`config.mk`:
```
export PLATFORM = asap7
export DESIGN_NAME = writeback_unit
export DESIGN_NICKNAME = d
export VERILOG_FILES = /design/src/rtl/riscv_v_pkg.sv /design/src/rtl/dragonfang_pkg.sv /design/src/rtl/writeback_unit.sv
export SDC_FILE = /design/constraint.sdc
export NUM_CORES = 1
export LEC_CHECK = 0
export ABC_CLOCK_PERIOD_IN_PS = 980
export BUFFER_PORTS_ARGS = -buffer_cell BUFx2_ASAP7_75t_R
export CAP_MARGIN = 20
export CORE_MARGIN = 0.75
export CORE_UTILIZATION = 55
export CORNER = WC
export DETAILED_ROUTE_END_ITERATION = 6
export GPL_TIMING_DRIVEN = 1
export MAX_ROUTING_LAYER = M5
export PLACE_DENSITY = 0.75
export SYNTH_ARGS = -nofsm -noshare
export SYNTH_HDL_FRONTEND = slang
export SYNTH_SLANG_ARGS = --single-unit
export TNS_END_PERCENT = 10
```
`constraint.sdc`:
```
# times in ps, capacitances in fF
create_clock -name clock -period 980 [get_ports clock]
set_input_delay 98 -clock clock [delete_from_list [all_inputs] [get_ports clock]]
set_output_delay 98 -clock clock [all_outputs]
set_load 3 [all_outputs]
```
`src/rtl/riscv_v_pkg.sv`:
```
// Vector-extension architectural constants shared across the Dragonfang vector pipeline.
package riscv_v_pkg;

    localparam int unsigned VLEN = 128;

endpackage : riscv_v_pkg

```
`src/rtl/dragonfang_pkg.sv`:
```
// Dragonfang core-wide types: result tag width and the tagged result packet.
package dragonfang_pkg;

    localparam int unsigned TAG_WIDTH = 5;

    typedef struct packed {
        logic [TAG_WIDTH-1:0]          tag;
        logic [riscv_v_pkg::VLEN-1:0]  data;
    } data_packet_t;

endpackage : dragonfang_pkg

```
`src/rtl/writeback_unit.sv`:
```
// Vector writeback unit: buffers tagged execution results in a circular FIFO, retires them
// in order to the register file and feeds the last retired result back as a bypass.
module writeback_unit
    import dragonfang_pkg::*;
    import riscv_v_pkg::*;
#(
    parameter int unsigned DEPTH = 4
) (
    input  logic                         clock,
    input  logic                         reset_n,
    input  logic                         flush,
    input  logic                         input_valid,
    input  data_packet_t                 input_port,
    output logic                         input_ready,
    output logic                         write_enable,
    input  logic                         write_ready,
    output logic [TAG_WIDTH-1:0]         write_address,
    output logic [VLEN-1:0]              write_data,
    output logic                         bypass_valid,
    output data_packet_t                 bypass_port,
    output logic [$clog2(DEPTH+1)-1:0]   occupancy,
    output logic [15:0]                  retire_count
);

    localparam int unsigned PTR_W = $clog2(DEPTH);
    localparam int unsigned CNT_W = $clog2(DEPTH + 1);

    typedef enum logic [1:0] {
        ST_EMPTY,
        ST_PARTIAL,
        ST_FULL
    } state_t;

    state_t             state;
    state_t             state_next;
    logic [PTR_W-1:0]   wr_ptr;
    logic [PTR_W-1:0]   rd_ptr;
    logic [CNT_W-1:0]   count;
    logic [CNT_W-1:0]   count_next;
    data_packet_t       mem [DEPTH];
    data_packet_t       head;
    logic               push;
    logic               pop;

    // Pointers wrap explicitly so non-power-of-two depths never index past DEPTH-1.
    function automatic logic [PTR_W-1:0] ptr_inc(input logic [PTR_W-1:0] ptr);
        return (ptr == PTR_W'(DEPTH - 1)) ? '0 : ptr + PTR_W'(1);
    endfunction

    assign input_ready  = (state != ST_FULL);
    assign write_enable = (state != ST_EMPTY);
    assign push         = input_valid && input_ready && !flush;
    assign pop          = write_enable && write_ready && !flush;

    assign head          = mem[rd_ptr];
    assign write_address = head.tag;
    assign write_data    = head.data;
    assign occupancy     = count;

    always_comb begin
        // NOTE: every combinational output gets a default first so no path can infer a latch.
        count_next = count;
        if (flush) begin
            count_next = '0;
        end else if (push && !pop) begin
            count_next = count + CNT_W'(1);
        end else if (pop && !push) begin
            count_next = count - CNT_W'(1);
        end
    end

    always_comb begin
        state_next = state;
        if (flush) begin
            state_next = ST_EMPTY;
        end else begin
            unique case (state)
                ST_EMPTY: begin
                    if (push) state_next = ST_PARTIAL;
                end
                ST_PARTIAL: begin
                    if (push && !pop && count == CNT_W'(DEPTH - 1)) begin
                        state_next = ST_FULL;
                    end else if (pop && !push && count == CNT_W'(1)) begin
                        state_next = ST_EMPTY;
                    end
                end
                ST_FULL: begin
                    if (pop) state_next = ST_PARTIAL;
                end
                default: state_next = ST_EMPTY;
            endcase
        end
    end

    // NOTE: sequential state uses non-blocking assignments so every register samples pre-edge values.
    always_ff @(posedge clock or negedge reset_n) begin
        if (!reset_n) begin
            state  <= ST_EMPTY;
            wr_ptr <= '0;
            rd_ptr <= '0;
            count  <= '0;
        end else begin
            state <= state_next;
            count <= count_next;
            if (flush) begin
                wr_ptr <= '0;
                rd_ptr <= '0;
            end else begin
                if (push) wr_ptr <= ptr_inc(wr_ptr);
                if (pop)  rd_ptr <= ptr_inc(rd_ptr);
            end
        end
    end

    // NOTE: the storage array has no reset; an entry is only read after a push has written it.
    always_ff @(posedge clock) begin
        if (push) begin
            mem[wr_ptr] <= input_port;
        end
    end

    always_ff @(posedge clock or negedge reset_n) begin
        if (!reset_n) begin
            bypass_valid <= 1'b0;
            bypass_port  <= '0;
            retire_count <= '0;
        end else if (flush) begin
            bypass_valid <= 1'b0;
        end else if (pop) begin
            bypass_valid <= 1'b1;
            bypass_port  <= head;
            if (retire_count != 16'hFFFF) begin
                retire_count <= retire_count + 16'd1;
            end
        end
    end

endmodule : writeback_unit

```
==> results of run 1 <==
[cell usage after synthesis, types with 2 or more instances]
cell type	n
AO21x1	669
NOR2x1	536
DFFHQNx1	532
INVx1	430
NAND2x1	404
OA21x2	268
BUFx2	234
DFFASRHQNx1	159
OA211x2	135
XNOR2x2	11
AND2x2	10
OR3x1	10
AND3x1	8
BUFx3	7
OAI21x1	6
OR4x2	4
OR4x1	3
XNOR2x1	3
AO32x1	2
AOI21x1	2
OR5x1	2
OR5x2	2
[final timing paths]
kind | start | endpoint | slack (ps)
setup / recovery | rd_ptr[0] | write_data[59] | 209
setup reg to reg | state[1] | mem[1][60] | 354
max in group asynchronous | reset_n | bypass_port[60] | 819
hold / removal | write_ready | state[1] | 11
min in group asynchronous | reset_n | bypass_port[107] | 13
hold reg to reg | retire_count[15] | retire_count[15] | 90
[critical path: stages, from the launching register on]
cell and delay (ps):
DFFASRHQNx1 140, BUFx6f 75, BUFx6f 97, NAND2x1 27
OA211x2 61, AO21x1 41, BUFx2 40
[kinds of logic (layout without fill, tap and decap cells)]
kind of cell    Yosys count  after routing
xor+xnor                 14             14
simple gates            983            983
compound gates         1084           1084
flops                   691            691
other cells               1            159
buf+inv                 671           1124
[sequential cells by signal (all words and copies together), names as in the netlist]
signal,count
occupancy,3
retire_count,16
bypass_port,133
state,2
mem,532
bypass_valid,1
wr_ptr,2
rd_ptr,2
[where the power goes]
| part | switching (mW) | total (mW) | leakage, nW | internal (mW) |
|---|---|---|---|---|
| clock | 0.232 | 0.497 | 354 | 0.265 |
| combinational | 0.373 | 0.822 | 2980 | 0.446 |
| sequential | 0.170 | 1.20 | 2110 | 1.03 |
| total | 0.774 | 2.52 | 5440 | 1.74 |
[metrics by stage]
stage	cell area, um^2	hold slack (ps)
2_1_floorplan	451	69.8
3_3_place_gp	477	87.1
3_5_place_dp	477	89.2
4_1_cts	505	0.663
5_1_grt	505	3.00
6_report	505	11.0
[area by class of cell]
class / instances / share of cell area (%)
Tie cell: 159 / 1.38
Multi-Input combinational cell: 2081 / 38.0
Sequential cell: 691 / 42.7
Tap cell: 261 / 1.51
Timing Repair Buffer: 621 / 9.30
Inverter: 430 / 3.74
Clock buffer: 60 / 3.06
Clock inverter: 13 / 0.355
[placed cells by master (no fill, tap or decap), drive strengths merged, types with 11 or more instances in the layout]
| cell type | synthesis | routed |
|---|---|---|
| INV | 430 | 441 |
| DFFASRHQN | 159 | 159 |
| DFFHQN | 532 | 532 |
| NAND2 | 404 | 404 |
| AO21 | 669 | 669 |
| OA211 | 135 | 135 |
| OR3 | 11 | 11 |
| OA21 | 268 | 268 |
| TIEHI | 1 | 159 |
| BUF | 241 | 681 |
| NOR2 | 536 | 536 |
| XNOR2 | 14 | 14 |
[per-layer routing]
layer	track usage (%)	vias to the layer above	routed length, um
M6	-	0	0
M7	-	-	0
M1	-	12000	-
M3	21.7	1498	3930
M4	2.65	287	814
M5	2.47	0	290
M2	29.4	16100	3640
==> results.sh, run 1 <==
export IMPL_yosysUniqueCellTypes=29
export IMPL_cts_root_buffer="BUFx8"
export IMPL_gp_congestion=0.592
export IMPL_rsz0062_at_grt="no"
export IMPL_status="finished clean"
export IMPL_hpwl_um=5750
export IMPL_synth_area_per_cell_um2=0.129
export IMPL_register_area_um2=215
export IMPL_synth_simple_gate_area_share_pct=19.5
export IMPL_instances_no_fill=4316
export IMPL_final_setup_skew_ps=18.5
export IMPL_cts_setup_buffers=0
export IMPL_powerDensity_mw_per_mm2=4990
export IMPL_synth_comb_area_leader="compound AO/OA/AOI/OAI gates"
export IMPL_clockBufferDepth=3
export IMPL_slew_viol_final=0
export IMPL_ys_flop_type="DFFHQNx1"
export IMPL_cp_max_fo=80
export IMPL_ctsHoldBuffers=138
export IMPL_power_total_mw=2.52
export IMPL_drc=0
export IMPL_gr_total_overflow=0
export IMPL_fp_dieW_um=29.9
export IMPL_syn_area_um2=444
export IMPL_die_h_um=29.9
export IMPL_layout_nets=4162
export IMPL_area_growth_synth_to_final_pct=13.8
export IMPL_synth_seq_cells=691
export IMPL_die_area_um2=894
export IMPL_tightest_slew_ps=300
export IMPL_grt_first_pass_wirelength_um=13600
export IMPL_ir_worst_vdd_v=0.00170
export IMPL_synth_xor_area_share_pct=0.516
export IMPL_setup_violations=0
export IMPL_multi_input_area_um2=192
export IMPL_synthDominantCellAreaShare_pct=35.0
export IMPL_start_util_pct=55.7
export IMPL_ys_warn_count=1
export IMPL_drt_initial_drc_count=663
export IMPL_grt_pass1_vias=27000
export IMPL_hold_viol=0
export IMPL_cts_tree="built"
export IMPL_antenna_cells=0
export IMPL_routedWlPerCell_um=2.01
export IMPL_setup_ws_ps=209
export IMPL_rows=104
export IMPL_setup_tns_final_ps=0
export IMPL_track_usage_pct=14.9
export IMPL_leakage_nw=5440
export IMPL_cp_start_kind="flop"
export IMPL_io_pins=426
export IMPL_placed_cells=4104
export IMPL_holdPathStages=3
export IMPL_end_kind="output port"
export IMPL_synth_top_area_cell="DFFHQNx1"
export IMPL_routed_wl_um=8680
export IMPL_cts_sinks=691
export IMPL_clock_latency_ps=142
export IMPL_slew_headroom_pct=6.39
export IMPL_async_flop_share_pct=23.0
export IMPL_synthAdderAreaFrac_pct=0
export IMPL_clk_pin_slew_ps=26
export IMPL_first_pass_iters=4
export IMPL_cp_arrival_ps=673
export IMPL_ant_nets=0
export IMPL_max_freq_ghz=1.30
export IMPL_ys_seq_area_share_pct=48.6
export IMPL_worstPathRequired_ps=882
export IMPL_maxCapViolCount=0
export IMPL_final_core_utilization_pct=63.4
export IMPL_period_share_pct=78.6
export IMPL_syn_inst=3444
export IMPL_grt_max_degree=87
export IMPL_numPortBuffers=425
export IMPL_fin_crit_ps=771
export IMPL_htree_num_levels=2
export IMPL_core_area_um2=796
export IMPL_synth_compound_area_share_pct=23.2
export IMPL_layout_drive_gt1_share_pct=27.8
export IMPL_preCtsSetupSlack_ps=357
export IMPL_r2r_cells=5
export IMPL_fillerInstances=4312
export IMPL_hold_path_class="input port to flop"
export IMPL_ys_top_cells_by_area="DFFHQNx1 35%, DFFASRHQNx1 14%, AO21x1 13%, NOR2x1 11%, NAND2x1 8.0%"
export IMPL_num_vias=29800
export IMPL_critPathKind="flop to output port"
export IMPL_viasPerCell=6.91
export IMPL_cts_buffers=40
(Power assumes the default switching activity.)
==> inputs of run 2 (changes only) <==
--- a/config.mk
+++ b/config.mk
@@ -5,7 +5,7 @@
 export SDC_FILE = /design/constraint.sdc
 export NUM_CORES = 1
 export LEC_CHECK = 0
-export ABC_CLOCK_PERIOD_IN_PS = 980
+export ABC_CLOCK_PERIOD_IN_PS = 750
 export BUFFER_PORTS_ARGS = -buffer_cell BUFx2_ASAP7_75t_R
 export CAP_MARGIN = 20
 export CORE_MARGIN = 0.75
==> constraint.sdc (replaced) <==
# times in ps, capacitances in fF
create_clock -name clock -period 750 [get_ports clock]
set_input_delay 75 -clock clock [delete_from_list [all_inputs] [get_ports clock]]
set_output_delay 75 -clock clock [all_outputs]
set_load 3 [all_outputs]
==> results.sh, run 2 (synthesized netlist as in run 1, its figures left out) <==
export IMPL_status="finished clean"
export IMPL_fin_crit_ps=719
export IMPL_largest_register="mem"
export IMPL_first_pass_iters=6
export IMPL_cp_arrival_ps=644
export IMPL_layout_commonest_cell="BUFx2"
export IMPL_hold_viol=0
export IMPL_grt_pass1_vias=27600
export IMPL_layout_nets=4351
export IMPL_startpoint="rd_ptr[1]"
export IMPL_setup_tns_final_ps=0
export IMPL_worstPathRequired_ps=675
export IMPL_die_area_um2=894
export IMPL_placed_cell_area_um2=479
export IMPL_clk_pin_slew_ps=24
export IMPL_multi_input_area_um2=192
export IMPL_track_usage_pct=15.1
export IMPL_gr_total_overflow=0
export IMPL_slew_headroom_pct=12.4
export IMPL_cp_max_fo=69
export IMPL_register_area_um2=215
export IMPL_fillerInstances=4113
export IMPL_cts_root_buffer="BUFx8"
export IMPL_endpoint="write_data[93]"
export IMPL_grt_first_pass_wirelength_um=13900
export IMPL_power_total_mw=3.30
export IMPL_final_cell_mix="772 x BUFx2, 669 x AO21x1, 536 x NOR2x1"
export IMPL_r2r_cells=7
export IMPL_ir_worst_vdd_v=0.00217
export IMPL_wl_m4_um=831
export IMPL_die_h_um=29.9
export IMPL_drc=0
export IMPL_slew_viol_final=0
export IMPL_m3_length_um=4080
export IMPL_drt_initial_drc_count=825
export IMPL_clock_latency_ps=139
export IMPL_drt_m2_wl_um=3610
export IMPL_top_layer="M5"
export IMPL_leakage_nw=5640
export IMPL_worstReg2RegEnd="mem[1][8]"
export IMPL_cp_start_kind="flop"
export IMPL_hold_path_class="input port to flop"
export IMPL_hpwl_um=5800
export IMPL_max_freq_ghz=1.39
export IMPL_core_area_um2=796
export IMPL_final_area_um2=519
export IMPL_numPortBuffers=425
export IMPL_num_vias=30400
export IMPL_cts_sinks=691
export IMPL_cts_tree="built"
export IMPL_placed_cells=4115
export IMPL_rrSetupSlack_ps=159
export IMPL_setup_violations=0
export IMPL_rsz0062_at_grt="no"
export IMPL_tightest_slew_ps=280
export IMPL_largest_reg_flops=532
export IMPL_htree_num_levels=2
export IMPL_critPathKind="flop to output port"
export IMPL_instances_no_fill=4505
export IMPL_rows=104
export IMPL_gp_congestion=0.602
export IMPL_top_regs="mem: 532 flops, bypass_port: 133 flops, retire_count: 16 flops"
export IMPL_antenna_cells=0
export IMPL_ant_nets=0
export IMPL_io_pins=426
export IMPL_layout_drive_gt1_share_pct=31.0
export IMPL_routed_wl_um=8780
export IMPL_viasPerCell=6.75
export IMPL_grt_max_degree=83
export IMPL_fp_dieW_um=29.9
export IMPL_area_growth_synth_to_final_pct=16.9
export IMPL_start_util_pct=55.7
export IMPL_powerDensity_mw_per_mm2=6360
export IMPL_routedWlPerCell_um=1.95
export IMPL_maxCapViolCount=0
export IMPL_cts_buffers=40
export IMPL_end_kind="output port"
export IMPL_final_setup_skew_ps=15.4
export IMPL_cts_setup_buffers=0
export IMPL_period_share_pct=95.8
export IMPL_timing_rr_start="state[1]"
export IMPL_clockBufferDepth=3
[run 2: final cells by class]
cell class / count / share of cell area [%]
sequential: 691 / 41.5
clock buffer: 61 / 3.00
multi-input combinational: 2081 / 37.0
timing repair buffer: 810 / 11.8
inverter: 430 / 3.63
tap: 261 / 1.47
clock inverter: 12 / 0.253
tie: 159 / 1.34
[run 2: worst min-delay path by stage]
| stage | startpoint | end | slack (ps) | cells past startpoint |
|---|---|---|---|---|
| 2_1_floorplan | reset_n | bypass_port[0] | 47 | 0 |
| 3_3_place_gp | retire_count[15] | retire_count[15] | 87 | 1 |
| 3_5_place_dp | retire_count[15] | retire_count[15] | 88 | 1 |
| 4_1_cts | input_port[84] | mem[3][84] | 0.03 | 3 |
| 5_1_grt | input_port[84] | mem[2][84] | 0.2 | 3 |
| 6_report | input_port[22] | mem[3][22] | 8 | 3 |
[run 2: per-stage QoR]
step	setup WS [ps]	hold WS (ps)	utilization (%)
after global placement	182	87.2	60.1
final	31.4	8.16	65.2
after CTS	43.3	0.0272	64.9
after detailed placement	178	88.4	60.1
after floorplan	259	46.8	-
after global routing	16.3	0.195	65.2
[run 2: report_power, final]
| part | switching (mW) | total [mW] | internal (mW) |
|---|---|---|---|
| Clock | 0.296 | 0.642 | 0.345 |
| Combinational | 0.490 | 1.08 | 0.592 |
| Sequential | 0.221 | 1.57 | 1.35 |
| Total | 1.01 | 3.30 | 2.28 |
[run 2: worst max-delay path, stage by stage, from the launching register on]
cell         delay [ps]
DFFASRHQNx1         103
BUFx5               102
BUFx5               132
AO21x1               61
BUFx2                43
[run 2: repair_timing]
action                                 4_1_cts  5_1_grt
hold buffers                               289       28
endpoints found under the hold margin      594       78
setup endpoints to repair                    0        0
[run 2: per-layer routing]
metal  track usage [%]  vias to the layer above
M5                2.21                        0
M4                2.30                      280
M7                   -                        -
M1                   -                    12300
M3                22.8                     1568
M6                   -                        0
M2                29.7                    16200
